==> config.mk <==
export PLATFORM = ihp-sg13g2
export DESIGN_NAME = i2s_rx_tdm
export DESIGN_NICKNAME = d
export VERILOG_FILES = /design/src/rtl/i2s_rx_tdm.sv
export SDC_FILE = /design/constraint.sdc
export NUM_CORES = 1
export LEC_CHECK = 0
export CORE_MARGIN = 22
export CORE_UTILIZATION = 55
export DETAILED_ROUTE_END_ITERATION = 7
export DONT_BUFFER_PORTS = 1
export PLACE_DENSITY = 0.77
export SLEW_MARGIN = 20
export SYNTH_ARGS = -nofsm -noshare
export SYNTH_HDL_FRONTEND = slang
export SYNTH_SLANG_ARGS = --single-unit
export TNS_END_PERCENT = 50
==> constraint.sdc <==
create_clock -name clk -period 3.1 [get_ports clk]
set_clock_uncertainty 0.2 [all_clocks]
set_input_delay 0.31 -clock clk [delete_from_list [all_inputs] [get_ports clk]]
set_output_delay 0.31 -clock clk [all_outputs]
set_load 0.05 [all_outputs]
==> src/rtl/i2s_rx_tdm.sv <==
`default_nettype none
// ============================================================================
// Module : i2s_rx_tdm
// Desc   : I2S / left-justified / TDM serial-audio receiver with frame checks.
// Rev    : 1.0
// ============================================================================
module i2s_rx_tdm #(
  parameter int  BITS      = 24,
  parameter int  SLOT_BITS = 32,
  parameter int  CHANNELS  = 2,
  localparam int CW        = $clog2(CHANNELS)
) (
  input  logic            clk,
  input  logic            reset_n,
  input  logic            enable,
  input  logic            mode_lj,
  input  logic            bck,
  input  logic            lrck,
  input  logic            data,
  output logic [BITS-1:0] sample,
  output logic [CW-1:0]   chan,
  output logic            valid,
  output logic            frame_err
);

  localparam int            c_bw        = $clog2(SLOT_BITS);
  localparam logic [c_bw-1:0] c_slot_last = c_bw'(SLOT_BITS - 1);
  localparam logic [c_bw-1:0] c_word_last = c_bw'(BITS - 1);
  localparam logic [CW-1:0]   c_ch_last   = CW'(CHANNELS - 1);
  localparam logic            c_half_en   = (CHANNELS == 2);

  typedef enum logic [0:0] {
    HUNT = 1'b0,
    RUN  = 1'b1
  } state_t;

  logic [1:0]      r_bck_sync, r_lrck_sync, r_data_sync;
  logic            r_bck_d, r_lrck_prev, r_pend_fall, r_pend_half;
  state_t          r_state, w_state_nx;
  logic [c_bw-1:0] r_bcnt, w_bcnt_nx, w_pos_b;
  logic [CW-1:0]   r_scnt, w_scnt_nx, w_pos_s;
  logic [BITS-1:0] r_shift, w_shift_nx;
  logic            w_rise, w_lr_fall, w_lr_rise, w_ss_frame, w_ss_half;
  logic            w_take, w_err, w_done, w_at_end, w_at_frame_end;

  assign w_rise     = r_bck_sync[1] & ~r_bck_d;
  assign w_lr_fall  = r_lrck_prev & ~r_lrck_sync[1];
  assign w_lr_rise  = c_half_en & ~r_lrck_prev & r_lrck_sync[1];
  // In I2S mode the slot starts one bck after the lrck edge.
  assign w_ss_frame = w_rise & (mode_lj ? w_lr_fall : r_pend_fall);
  assign w_ss_half  = w_rise & (mode_lj ? w_lr_rise : r_pend_half);

  assign w_at_end       = (r_bcnt == c_slot_last);
  assign w_at_frame_end = w_at_end && (r_scnt == c_ch_last);

  // Counters hold the slot position of the bit most recently captured.
  always_comb begin
    w_state_nx = r_state;
    w_bcnt_nx  = r_bcnt;
    w_scnt_nx  = r_scnt;
    w_pos_b    = r_bcnt;
    w_pos_s    = r_scnt;
    w_take     = 1'b0;
    w_err      = 1'b0;
    case (r_state)
      HUNT: begin
        w_bcnt_nx = '0;
        w_scnt_nx = '0;
        if (enable && w_ss_frame) begin
          w_state_nx = RUN;
          w_take     = 1'b1;
          w_pos_b    = '0;
          w_pos_s    = '0;
        end
      end
      RUN: begin
        if (!enable) begin
          w_state_nx = HUNT;
          w_bcnt_nx  = '0;
          w_scnt_nx  = '0;
        end else if (w_rise) begin
          w_take = 1'b1;
          if (w_ss_frame) begin
            // A misplaced frame edge is still a valid restart point.
            w_pos_b = '0;
            w_pos_s = '0;
            w_err   = !w_at_frame_end;
          end else if ((w_ss_half && !(w_at_end && r_scnt == '0)) || w_at_frame_end) begin
            w_err      = 1'b1;
            w_take     = 1'b0;
            w_state_nx = HUNT;
            w_bcnt_nx  = '0;
            w_scnt_nx  = '0;
          end else if (w_at_end) begin
            w_pos_b = '0;
            w_pos_s = r_scnt + 1'b1;
          end else begin
            w_pos_b = r_bcnt + 1'b1;
          end
          if (w_take) begin
            w_bcnt_nx = w_pos_b;
            w_scnt_nx = w_pos_s;
          end
        end
      end
      default: w_state_nx = HUNT;
    endcase

    w_shift_nx = r_shift;
    if (w_take && (32'(w_pos_b) < BITS)) begin
      w_shift_nx = BITS'({r_shift, r_data_sync[1]});
    end
    w_done = w_take && !w_err && (w_pos_b == c_word_last);
  end

  always_ff @(posedge clk) begin
    if (!reset_n) begin
      r_bck_sync  <= '0;
      r_lrck_sync <= '0;
      r_data_sync <= '0;
      r_bck_d     <= 1'b0;
      r_lrck_prev <= 1'b0;
      r_pend_fall <= 1'b0;
      r_pend_half <= 1'b0;
      r_state     <= HUNT;
      r_bcnt      <= '0;
      r_scnt      <= '0;
      r_shift     <= '0;
      sample      <= '0;
      chan        <= '0;
      valid       <= 1'b0;
      frame_err   <= 1'b0;
    end else begin
      r_bck_sync  <= {r_bck_sync[0], bck};
      r_lrck_sync <= {r_lrck_sync[0], lrck};
      r_data_sync <= {r_data_sync[0], data};
      r_bck_d     <= r_bck_sync[1];
      if (w_rise) begin
        r_lrck_prev <= r_lrck_sync[1];
        r_pend_fall <= w_lr_fall;
        r_pend_half <= w_lr_rise;
      end
      r_state   <= w_state_nx;
      r_bcnt    <= w_bcnt_nx;
      r_scnt    <= w_scnt_nx;
      r_shift   <= w_shift_nx;
      valid     <= w_done;
      frame_err <= w_err;
      if (w_done) begin
        sample <= w_shift_nx;
        chan   <= w_pos_s;
      end
    end
  end

endmodule
`default_nettype wire

# Yosys cells after proc, flatten, opt, wreduce, memory -nomap -nowiden
# Cells that the tools add are included.
dict set report word_totals {
  regBits 68
  in_bits 7
  wordCells 91
  out_inout_bits 27
}
dict set report op_classes {
  n_eq_ne 5
  reduce_logical 12
  add_sub_neg 2
  mux 46
  bitwise 10
  magnitude_cmp 1
}
# cell n
set op_table {}
lappend op_table {{two-way mux 5 bit} 11}
lappend op_table {{two-way mux 1 bit} 28}
lappend op_table {{two-way mux 24 bit} 1}
lappend op_table {{one-hot mux 5 bit (2 select lines)} 2}
lappend op_table {{== test 5 bit (second input constant)} 2}
lappend op_table {{one-hot mux 1 bit (2 select lines)} 4}
lappend op_table {{logical AND 1 bit} 7}
lappend op_table {{adder 5 x 1 -> 5 bit (second input constant)} 1}
lappend op_table {{AND 1 bit} 5}
lappend op_table {{less-than comparator 5 bit (second input constant)} 1}
lappend op_table {{NOT 1 bit} 5}
lappend op_table {{inequality test 4 x 2 -> 1 bit (second input constant)} 1}
lappend op_table {{inequality test 4 x 3 -> 1 bit (second input constant)} 1}
lappend op_table {{zero test 1 bit} 3}
lappend op_table {{inequality test 3 x 2 -> 1 bit (second input constant)} 1}
lappend op_table {{AND reduction 3 bit} 1}
lappend op_table {{adder 1 bit (second input constant)} 1}
lappend op_table {{logical OR 1 bit} 1}

# Depth between registers and ports, before layout
# Gate-level depths: netlist of the first run.
dict set report depth {
  ltp_word 16
  depth_mapped 10
  depth_no_buf 7
}

# Least setup slack after synthesis of the first run
# OpenSTA, ideal clock, no wires.
dict set report synth_path {
  path_type {input -> register}
  start {in mode_lj}
  end {reg sample[10]}
  n_path_buf 2
  arrival_ns 1.447
  setup_slack_ns 1.330
  cell_stages 9
  setup_ns 0.123
  t_required_ns 2.777
  cell_sequence {nand2b_1 -> a21oi_2 -> mux2_2 -> or2_1 -> a221oi_1 -> buf_4 -> buf_8 -> mux2_2 -> a21oi_2}
}
dict set report synth_via {
  elab_chain_cells 14
  elab_cells_between_ends 34
  cone_classes {order compare (1); eq/ne (1); mux (23); bitwise (2); reduce/logical (7)}
}
# item line_no
set synth_lines {}
lappend synth_lines {{start, declared} 16} ;# input logic mode_lj,
lappend synth_lines {{parallel branches: the longest is 14 deep, another holds less-than comparator 5 bit} --}
lappend synth_lines {{end signal, assigned} 150} ;# sample <= w_shift_nx;
lappend synth_lines {{end, declared} 20} ;# output logic [BITS-1:0] sample,
# Parallel ways; which one is timed is not known. The select of a mux whose other input is x is not followed.
# A chain may end at the register's enable or synchronous reset.

# Worst setup path in the final report of the first run
dict set report layout_path {
  start {reg r_bcnt[3]}
  end {reg sample[15]}
}
dict set report layout_via {
  elab_chain_cells 15
  elab_cells_between_ends 35
  cone_classes {add/sub (1); order compare (1); eq/ne (2); mux (21); reduce/logical (10)}
}
# item line_no
set layout_lines {}
lappend layout_lines {{start, declared} 40} ;# logic [c_bw-1:0] r_bcnt, w_bcnt_nx, w_pos_b;
lappend layout_lines {{start signal, assigned} 144} ;# r_bcnt <= w_bcnt_nx;
lappend layout_lines {{parallel branches: the longest is 15 deep, another holds adder 5 x 1 -> 5 bit} --}
# Parallel ways; which one is timed is not known. The select of a mux whose other input is x is not followed.

==> metrics.yaml, run 1 <==
status:
  status: "finished with violations"
  failed_checks: "max-fanout violations"
place:
  dp_hpwl_um: 6710
  port_buffers: 0
  placed_cell_area_mm2: 0.00641
  gp_congestion: 0.522
logic_synthesis:
  ys_ff_latch: 68
  syn-cell-area_mm2: 0.00607
  syn_avg_cell_area_um2: 18.6
  syn_inst: 326
  ys_seq_area_share_pct: 54.9
  ys_warn_count: 1
  synth.distinct_cells: 32
  synth_ff_type: "dfrbpq_1"
route:
  via_count: 2348
  wl_metal2_um: 4930
  viasPerCell: 5.41
  drt-total-wl_um: 9350
  wl_metal4_um: 270
  ant_nets: 0
  wl_metal3_um: 4150
  drt_pass1_iterations: 4
  wl_per_cell_um: 21.6
  drc: 0
  drt_iter0_markers: 120
critical_path:
  crit_path_max_fanout: 8
  r2r_slack_ns: 0.82
  crit_buf_inv: 2
  cpLargestDelayFamily: "compound AO/OA/AOI/OAI gates"
  critPathCaptureType: "register"
  slowest_stage: "a221oi_1"
  crit_path_start_kind: "register"
  r2r_start: "r_bcnt[3]"
  rr_worst_depth: 9
  crit_arrival_ns: 2.28
  path_cells: "buf_1, and2_1, nand2_2, mux2_2, or2_1, a221oi_1, buf_1, mux2_2, a21oi_2"
  max_stage_delay_ns: 0.45
  path_class: "register to register"
  timing.rr.end: "sample[15]"
  required_ns: 3.10
timing:
  slew_violations: 0
  setup_tns_ns: 0
  fmax_mhz: 439
  hold_slack_ns: 0.0640
  min_period_ns: 2.28
  setup_viol: 0
  hold_viol: 0
  tightest_slew_ns: 0.523
  relSlewSlack_pct: 79.1
  drv_fanout: 1
  rsz0062_at_grt: "no"
  fin_crit_sh_pct: 73.4
die:
  io_pins: 34
  start_util_pct: 56.8
  fp.dieW_um: 149
  die_h_um: 149
  core_area_mm2: 0.0107
  nWellTaps: 0
  row_count: 27
  dieArea_mm2: 0.0222
global_route:
  antenna_found_initial: 0
  grt_pass1_vias: 2433
  grt-ovfl-total: 0
  grt_start_max_net_pins: 34
  grt_pass1_wl_um: 15000
  grtUsageTotal_pct: 6.09
power_and_ir_drop:
  powerDensity_mw_per_mm2: 265
  p_comb_share_pct: 1.8
  swShare_pct: 14.3
  seq_power_share_pct: 63.8
  p_clk_share_pct: 34.4
  p_sw_mw: 0.266
  cell_internal_pwr_mw: 1.60
  leakagePower_nw: 261
  worst_ir_drop_vdd_v: 0.00221
  power_mw: 1.87
final_layout:
  fin_util_pct: 66.0
  stdcell_area_mm2: 0.00705
  synthToLayoutAreaGrowth_pct: 16.2
  fill_cells: 532
  multi_input_area_mm2: 0.00229
  antenna_cells: 0
  most-common-layout-cells: "dfrbpq_1 (68), tiehi (68), inv_1 (43), o21ai_1 (36), nor2_1 (30)"
  final-seq-area_mm2: 0.00333
  drive_above_1_share_pct: 15.4
  num-nets-final: 431
job:
  drv_cap: 0
cts:
  cts_resized: 0
  cts_buffers: 17
  clock_latency_ns: 0.33
  cts_setup_buffers: 0
  hold_buffers: 9
  htreeDepth: 4
  tritoncts: "done"
  cts-root-buf: "buf_4"
  path_clk_slew_ns: 0.03
  cts_sinks: 68
  clockBufferDepth: 2
worst_hold_path:
  min_to: "r_bck_sync[1]"
  hold_depth: 1
  hp-class: "register to register"
  min_from: "r_bck_sync[0]"
worst max-delay path by stage:
stage	start	cells after the start	to	slack [ns]
global route	r_bcnt[3]	9	r_shift[19]	0.63
global placement	mode_lj	8	sample[13]	0.86
finish	r_bcnt[3]	9	sample[15]	0.82
CTS	r_bcnt[3]	9	sample[15]	0.81
detailed placement	mode_lj	8	r_shift[13]	0.80
floorplan	mode_lj	9	sample[10]	1.33
power by group through the flow:
| stage | logic [mW] | clock network [mW] | registers, mW |
|---|---|---|---|
| finish | 0.0339 | 0.642 | 1.19 |
| global route | 0.0388 | 0.693 | 1.19 |
| CTS | 0.0307 | 0.659 | 1.19 |
| detailed placement | 0.0205 | 0 | 1.20 |
| global placement | 0.0203 | 0 | 1.20 |
| floorplan | 0.0209 | 0 | 1.20 |
area by class of cell:
type / instances / share of cell area, %
sequential: 68 / 47.3
multi-input combinational: 207 / 32.5
tie: 68 / 7.00
clock buffer: 17 / 5.56
timing repair buffer: 31 / 4.35
inverter: 31 / 2.39
clock inverter: 12 / 0.927
stage by stage:
step / setup slack [ns] / instances
2_1_floorplan: 1.33 / 393
3_3_place_gp: 0.858 / 391
3_5_place_dp: 0.797 / 391
4_1_cts: 0.809 / 429
5_1_grt: 0.627 / 434
6_report: 0.824 / 434
cell usage after synthesis (5+ instances only):
cell | instances | share of area [%]
dfrbpq_1 | 68 | 55
o21ai_1 | 36 | 5.4
inv_1 | 31 | 2.8
nor2_1 | 30 | 3.6
mux2_2 | 25 | 8.2
a21oi_2 | 21 | 5.0
a21oi_1 | 17 | 2.5
and2_1 | 15 | 2.2
nand2_1 | 14 | 1.7
buf_1 | 7 | 0.84
nand4_1 | 7 | 1.3
buf_8 | 6 | 2.3
nor3_1 | 6 | 0.90
nand2b_1 | 5 | 0.75
routing by layer:
| metal | track usage (%) | vias to the layer above | share of wire, % |
|---|---|---|---|
| Metal1 | - | 1298 | - |
| Metal3 | 9.61 | 52 | 44 |
| Metal5 | 0 | - | 0 |
| Metal4 | 0.169 | 0 | 2.9 |
| Metal2 | 15.3 | 998 | 53 |
state kept, by name, indices dropped and copies added, names as in the netlist, 2 cells and up:
register / cells
r_shift: 24
r_bck_sync: 2
r_data_sync: 2
r_bcnt: 5
r_lrck_sync: 2
sample: 24
cell families after synthesis:
kind of cell	after synthesis	synth area share, %
AO/OA/AOI/OAI	81	14.4
buffers and inverters	50	7.21
flip-flops	68	54.9
multiplexers	25	8.22
other	1	0.120
AND/OR/NAND/NOR	101	15.1
(Power assumes the default switching activity.)
==> run 2, diff against run 1 <==
==> constraint.sdc (replaced) <==
create_clock -name clk -period 2.3 [get_ports clk]
set_clock_uncertainty 0.2 [all_clocks]
set_input_delay 0.23 -clock clk [delete_from_list [all_inputs] [get_ports clk]]
set_output_delay 0.23 -clock clk [all_outputs]
set_load 0.05 [all_outputs]
==> run 2 against run 1 <==
The run still ends with max-fanout violations unresolved. Sequential share of layout area fell by 0.34 points. Flip-flop and latch count did not move. Final cell count rose by 0.92%. First-iteration DRC count up 45%. Worst hold slack barely moved. Critical path depth did not move. Die area is the same. Maximum frequency rose by 11%. Wire length grew 3.9%. Core utilization up 0.48 points. Critical path type unchanged.
==> metrics.yaml, run 2 (same netlist as run 1, synthesis figures left out) <==
timing:
  slew_violations: 0  # unchanged
  fmax_mhz: 488  # was 439 MHz
  setup_viol: 0  # unchanged
  drv_fanout: 1  # unchanged
  fin_crit_sh_pct: 89.2  # was 73.4%
  setup_tns_ns: 0  # unchanged
  tightest_slew_ns: 0.287  # was 0.523 ns
  rsz0062_at_grt: "no"  # unchanged
  min_period_ns: 2.05  # was 2.28 ns
  hold_slack_ns: 0.0645  # was 0.0640 ns
  relSlewSlack_pct: 88.6  # was 79.1%
  hold_viol: 0  # unchanged
route:
  wl_metal2_um: 4960  # was 4930 um
  drt-total-wl_um: 9720  # was 9350 um
  via_count: 2433  # was 2348
  ant_nets: 0  # unchanged
  drc: 0  # unchanged
  drt_iter0_markers: 174  # was 120
  wl_metal4_um: 345  # was 270 um
  wl_metal3_um: 4410  # was 4150 um
  wl_per_cell_um: 22.2  # was 21.6 um
  drt_pass1_iterations: 4  # unchanged
  viasPerCell: 5.55  # was 5.41
cts:
  clock_latency_ns: 0.33  # about the same
  cts_sinks: 68  # unchanged
  tritoncts: "done"  # unchanged
  cts-root-buf: "buf_4"  # unchanged
  htreeDepth: 4  # unchanged
  cts_resized: 0  # unchanged
  cts_buffers: 17  # unchanged
  cts_setup_buffers: 0  # unchanged
  clockBufferDepth: 2  # unchanged
  path_clk_slew_ns: 0.03  # about the same
power_and_ir_drop:
  swShare_pct: 14.5  # was 14.3%
  leakagePower_nw: 268  # was 261 nW
  p_sw_mw: 0.366  # was 0.266 mW
  worst_ir_drop_vdd_v: 0.00357  # was 0.00221 V
  seq_power_share_pct: 63.6  # was 63.8%
  powerDensity_mw_per_mm2: 356  # was 265 mW/mm2
  p_comb_share_pct: 1.9  # was 1.8%
  cell_internal_pwr_mw: 2.16  # was 1.60 mW
  p_clk_share_pct: 34.5  # was 34.4%
  power_mw: 2.52  # was 1.87 mW
critical_path:
  critPathCaptureType: "register"  # unchanged
  path_class: "register to register"  # unchanged
  required_ns: 2.31  # was 3.10 ns
  crit_path_max_fanout: 8  # unchanged
  crit_path_start_kind: "register"  # unchanged
  crit_arrival_ns: 2.06  # was 2.28 ns
global_route:
  grt_pass1_vias: 2521  # was 2433
  antenna_found_initial: 0  # unchanged
  grt_pass1_wl_um: 15200  # was 15000 um
  grtUsageTotal_pct: 6.24  # was 6.09%
  grt-ovfl-total: 0  # unchanged
  grt_start_max_net_pins: 34  # unchanged
die:
  row_count: 27  # unchanged
  core_area_mm2: 0.0107  # unchanged
  die_h_um: 149  # unchanged
  io_pins: 34  # unchanged
  fp.dieW_um: 149  # unchanged
  start_util_pct: 56.8  # unchanged
  dieArea_mm2: 0.0222  # unchanged
  nWellTaps: 0  # unchanged
worst_hold_path:
  hp-class: "register to register"  # unchanged
place:
  gp_congestion: 0.526  # was 0.522
  place_inst: 395  # was 391
  port_buffers: 0  # unchanged
  dp_hpwl_um: 6910  # was 6710 um
final_layout:
  drive_above_1_share_pct: 16.2  # was 15.4%
  most-common-layout-cells: "dfrbpq_1 (68), tiehi (68), inv_1 (43), o21ai_1 (36), nor2_1 (30)"  # unchanged
  reg_top3: "r_shift (24), sample (24), r_bcnt (5)"  # unchanged
  stdcell_count: 438  # was 434
  synthToLayoutAreaGrowth_pct: 17.0  # was 16.2%
  num-nets-final: 435  # was 431
  antenna_cells: 0  # unchanged
status:
  failed_checks: "max-fanout violations"  # unchanged
  status: "finished with violations"  # unchanged
job:
  drv_cap: 0  # unchanged
## run 2: cell count changes in the layout (fill, tap and decap cells not counted)
cell,delta
buf_2,+3
buf_8,+1
## run 2: timing repair
item / 4_1_cts / 5_1_grt
endpoints found under the setup margin: 0 / 0
endpoints found under the hold margin: 42 / 0
hold buffers: 9 / 0
## run 2: power by group through the flow
stage,clock network (mW),logic [mW],registers [mW]
4_1_cts,0.892,0.0419,1.61
6_report,0.872,0.0471,1.61
3_3_place_gp,0,0.0281,1.62
5_1_grt,0.936,0.0530,1.61
3_5_place_dp,0,0.0281,1.62
2_1_floorplan,0,0.0281,1.62
## run 2: worst paths after layout
path	from	end	slack (ns)	cells after the start
worst min-delay path	r_data_sync[0]	r_data_sync[1]	0.06	1
worst max-delay path	r_bcnt[1]	sample[2]	0.25	9
worst max register to register	r_bcnt[1]	sample[2]	0.25	9
worst min register to register	r_data_sync[0]	r_data_sync[1]	0.06	1
## run 2: per-stage QoR
step	worst slack [ns]	util, %	area, um2
after global routing	0.0944	66.5	7100
after detailed placement	0.296	60.5	6460
after global placement	0.337	60.5	6460
after floorplan	0.603	-	6550
final	0.249	66.5	7100
after CTS	0.258	66.1	7060
## run 2: final cells by class
| cell class | count | area, um2 |
|---|---|---|
| fillers | 490 | 3580 |
| multi-input cells | 207 | 2290 |
| inverters | 31 | 169 |
| repair buffers | 35 | 357 |
| clock inverters | 12 | 65.3 |
| tie cells | 68 | 494 |
| clock buffers | 17 | 392 |
| flip-flops and latches | 68 | 3330 |
## run 2: critical path: stages (launching register included)
cell      delay (ns)
dfrbpq_1        0.24
and3_1          0.19
nand2_2         0.09
mux2_2          0.19
or2_1           0.12
a221oi_1        0.16
buf_1           0.18
buf_1           0.24
mux2_2          0.24
a21oi_1         0.08
## run 2: per-layer routing
metal / vias to the layer above / global-route usage (%) / part of all wire [%]
Metal5: - / 0 / 0
Metal4: 0 / 0 / 3.6
Metal3: 67 / 9.69 / 45
Metal2: 1064 / 16.0 / 51
Metal1: 1302 / - / -
==> run 3, diff against run 2 <==
--- a/config.mk
+++ b/config.mk
@@ -9,7 +9,7 @@
 export CORE_UTILIZATION = 55
 export DETAILED_ROUTE_END_ITERATION = 7
 export DONT_BUFFER_PORTS = 1
-export PLACE_DENSITY = 0.77
+export PLACE_DENSITY = 0.8
 export SLEW_MARGIN = 20
 export SYNTH_ARGS = -nofsm -noshare
 export SYNTH_HDL_FRONTEND = slang
==> constraint.sdc (replaced) <==
create_clock -name clk -period 1.67 [get_ports clk]
set_clock_uncertainty 0.2 [all_clocks]
set_input_delay 0.167 -clock clk [delete_from_list [all_inputs] [get_ports clk]]
set_output_delay 0.167 -clock clk [all_outputs]
set_load 0.05 [all_outputs]
==> run 3 against run 2 <==
The run ends with negative hold slack, max-fanout violations, negative setup slack unresolved. Total power rose by 39%. Largest power group unchanged. Register-to-register slack got worse by 0.37 ns. Via count rose by 12%.
==> metrics.yaml, run 3 (same netlist as run 1, synthesis figures left out) <==
route:
  wl_per_cell_um: 22.3  # was 22.2 um
  drc: 0  # unchanged
  drt-total-wl_um: 11100  # was 9720 um
  ant_nets: 0  # unchanged
  via_count: 2723  # was 2433
  drt_iter0_markers: 176  # was 174
  drt_pass1_iterations: 4  # unchanged
  viasPerCell: 5.47  # was 5.55
critical_path:
  crit_path_start_kind: "register"  # unchanged
  critPathLaunch: "r_bcnt[0]"  # was r_bcnt[1]
  crit_arrival_ns: 1.80  # was 2.06 ns
  slowest_stage: "dfrbpq_2"  # was dfrbpq_1
  path_class: "register to register"  # unchanged
  crit_path_max_fanout: 6  # was 8
  max_stage_delay_ns: 0.20  # was 0.24 ns
  required_ns: 1.68  # was 2.31 ns
  path_cells: "buf_1, nand4_1, a21o_1, a21o_1, a21o_1, a221oi_1, buf_2, buf_8, mux2_2, a21oi_2"  # was and3_1, nand2_2, mux2_2, or2_1, a221oi_1, buf_1, buf_1, mux2_2, a21oi_1
  path_common_cell: "a21o_1"
  critPathCaptureType: "register"  # unchanged
  r2r_start: "r_bcnt[0]"  # was r_bcnt[1]
timing:
  fin_crit_sh_pct: 107  # was 89.2%
  hold_slack_ns: -0.271  # was 0.0645 ns
  hold_viol: 29  # was 0
  relSlewSlack_pct: 89.4  # was 88.6%
  rsz0062_at_grt: "yes"  # was no
  tightest_slew_ns: 0.267  # was 0.287 ns
  slew_violations: 0  # unchanged
  setup_viol: 49  # was 0
  drv_fanout: 1  # unchanged
  min_period_ns: 1.79  # was 2.05 ns
  fin_ws_ns: -0.118  # was 0.249 ns
  fmax_mhz: 559  # was 488 MHz
job:
  drv_cap: 0  # unchanged
power_and_ir_drop:
  swShare_pct: 14.6  # was 14.5%
  p_comb_share_pct: 1.9  # about the same
  leakagePower_nw: 236  # was 268 nW
  p_sw_mw: 0.512  # was 0.366 mW
  seq_power_share_pct: 63.0  # was 63.6%
  cell_internal_pwr_mw: 3.00  # was 2.16 mW
  worst_ir_drop_vdd_v: 0.00368  # was 0.00357 V
  powerDensity_mw_per_mm2: 439  # was 356 mW/mm2
  p_clk_share_pct: 35.1  # was 34.5%
worst_hold_path:
  hp-class: "input port to register"  # was register to register
  min_from: "reset_n"  # was r_data_sync[0]
cts:
  cts_sinks: 68  # unchanged
  cts-root-buf: "buf_4"  # unchanged
  path_clk_slew_ns: 0.03  # about the same
  htreeDepth: 4  # unchanged
  cts_buffers: 17  # unchanged
  tritoncts: "done"  # unchanged
  clockBufferDepth: 2  # unchanged
  clock_latency_ns: 0.33  # about the same
die:
  fp.dieW_um: 149  # unchanged
  die_h_um: 149  # unchanged
  dieArea_mm2: 0.0222  # unchanged
  core_area_mm2: 0.0107  # unchanged
  row_count: 27  # unchanged
  io_pins: 34  # unchanged
  start_util_pct: 56.8  # unchanged
  nWellTaps: 0  # unchanged
final_layout:
  synthToLayoutAreaGrowth_pct: 32.0  # was 17.0%
  final_common_cell: "tiehi"
  num-nets-final: 492  # was 435
  drive_above_1_share_pct: 27.1  # was 16.2%
  stdcell_count: 498  # was 438
  reg_top3: "r_shift (24), sample (24), r_bcnt (5)"  # unchanged
  antenna_cells: 0  # unchanged
  most-common-layout-cells: "tiehi (68), dfrbpq_1 (61), buf_1 (52), inv_1 (43), o21ai_1 (36)"  # was dfrbpq_1 (68), tiehi (68), inv_1 (43), o21ai_1 (36), nor2_1 (30)
global_route:
  antenna_found_initial: 0  # unchanged
  grt_start_max_net_pins: 38  # was 34
  grt-ovfl-total: 0  # unchanged
  grt_util_metal4_pct: 0.401  # was 0%
  use_metal2_pct: 18.6  # was 16.0%
  grt_pass1_vias: 2721  # was 2521
  grt_pass1_wl_um: 17000  # was 15200 um
  gr-max-usage-layer: "Metal2"  # unchanged
  use_metal3_pct: 9.85  # was 9.69%
  grtUsageTotal_pct: 6.94  # was 6.24%
status:
  status: "finished with violations"  # unchanged
  failed_checks: "negative hold slack, max-fanout violations, negative setup slack"  # was max-fanout violations
place:
  port_buffers: 0  # unchanged
  gp_congestion: 0.537  # was 0.526
  place_inst: 427  # was 395
  dp_hpwl_um: 7630  # was 6910 um
[run 3: worst paths after layout]
path / cells past startpoint / slack, ns / to
setup / recovery: 10 / -0.12 / sample[18]
hold / removal: 1 / -0.27 / r_scnt
setup reg to reg: 10 / -0.12 / sample[18]
hold reg to reg: 2 / 0.10 / r_pend_half
[run 3: final cells by class]
type / count / area, um2
inverters: 31 / 169
repair buffers: 92 / 1100
multi-input cells: 207 / 2420
flip-flops and latches: 68 / 3340
fillers: 415 / 2670
clock buffers: 20 / 414
clock inverters: 12 / 65.3
tie cells: 68 / 494
[run 3: per-layer routing]
layer   up-vias  wire [um]
Metal5        -          0
Metal4        0        746
Metal3      101       4460
Metal2     1192       5880
Metal1     1430          -
[run 3: worst max-delay path: cells and delay by family (launching register included)]
kind	cells	cell delay (ns)
AO/OA/AOI/OAI	5	0.58
buffers and inverters	3	0.35
flip-flops	1	0.20
multiplexers	1	0.19
AND/OR/NAND/NOR	1	0.16
[run 3: timing repair]
action,CTS,global route
hold endpoints to repair,43,30
gates resized for setup,29,25
pin swaps,27,21
hold buffers,13,1
setup endpoints to repair,48,53
setup buffers,10,17
[run 3: per-stage QoR]
stage	setup WS, ns	setup TNS [ns]	total power, mW	instance area (um2)	util [%]
global route	-0.219	-9.17	3.60	8010	75.0
finish	-0.118	-4.55	3.51	8010	75.0
global placement	-0.0636	-2.13	2.27	6830	63.9
CTS	-0.0390	-1.02	3.52	7720	72.3
floorplan	0.0103	0	2.27	6560	-
detailed placement	-0.100	-3.39	2.27	6830	63.9
[run 3: power by group through the flow]
stage	sequential, mW	combinational (mW)	clock, mW
floorplan	2.23	0.0387	0
global placement	2.23	0.0396	0
detailed placement	2.23	0.0400	0
CTS	2.21	0.0583	1.25
global route	2.21	0.0743	1.32
finish	2.21	0.0668	1.23
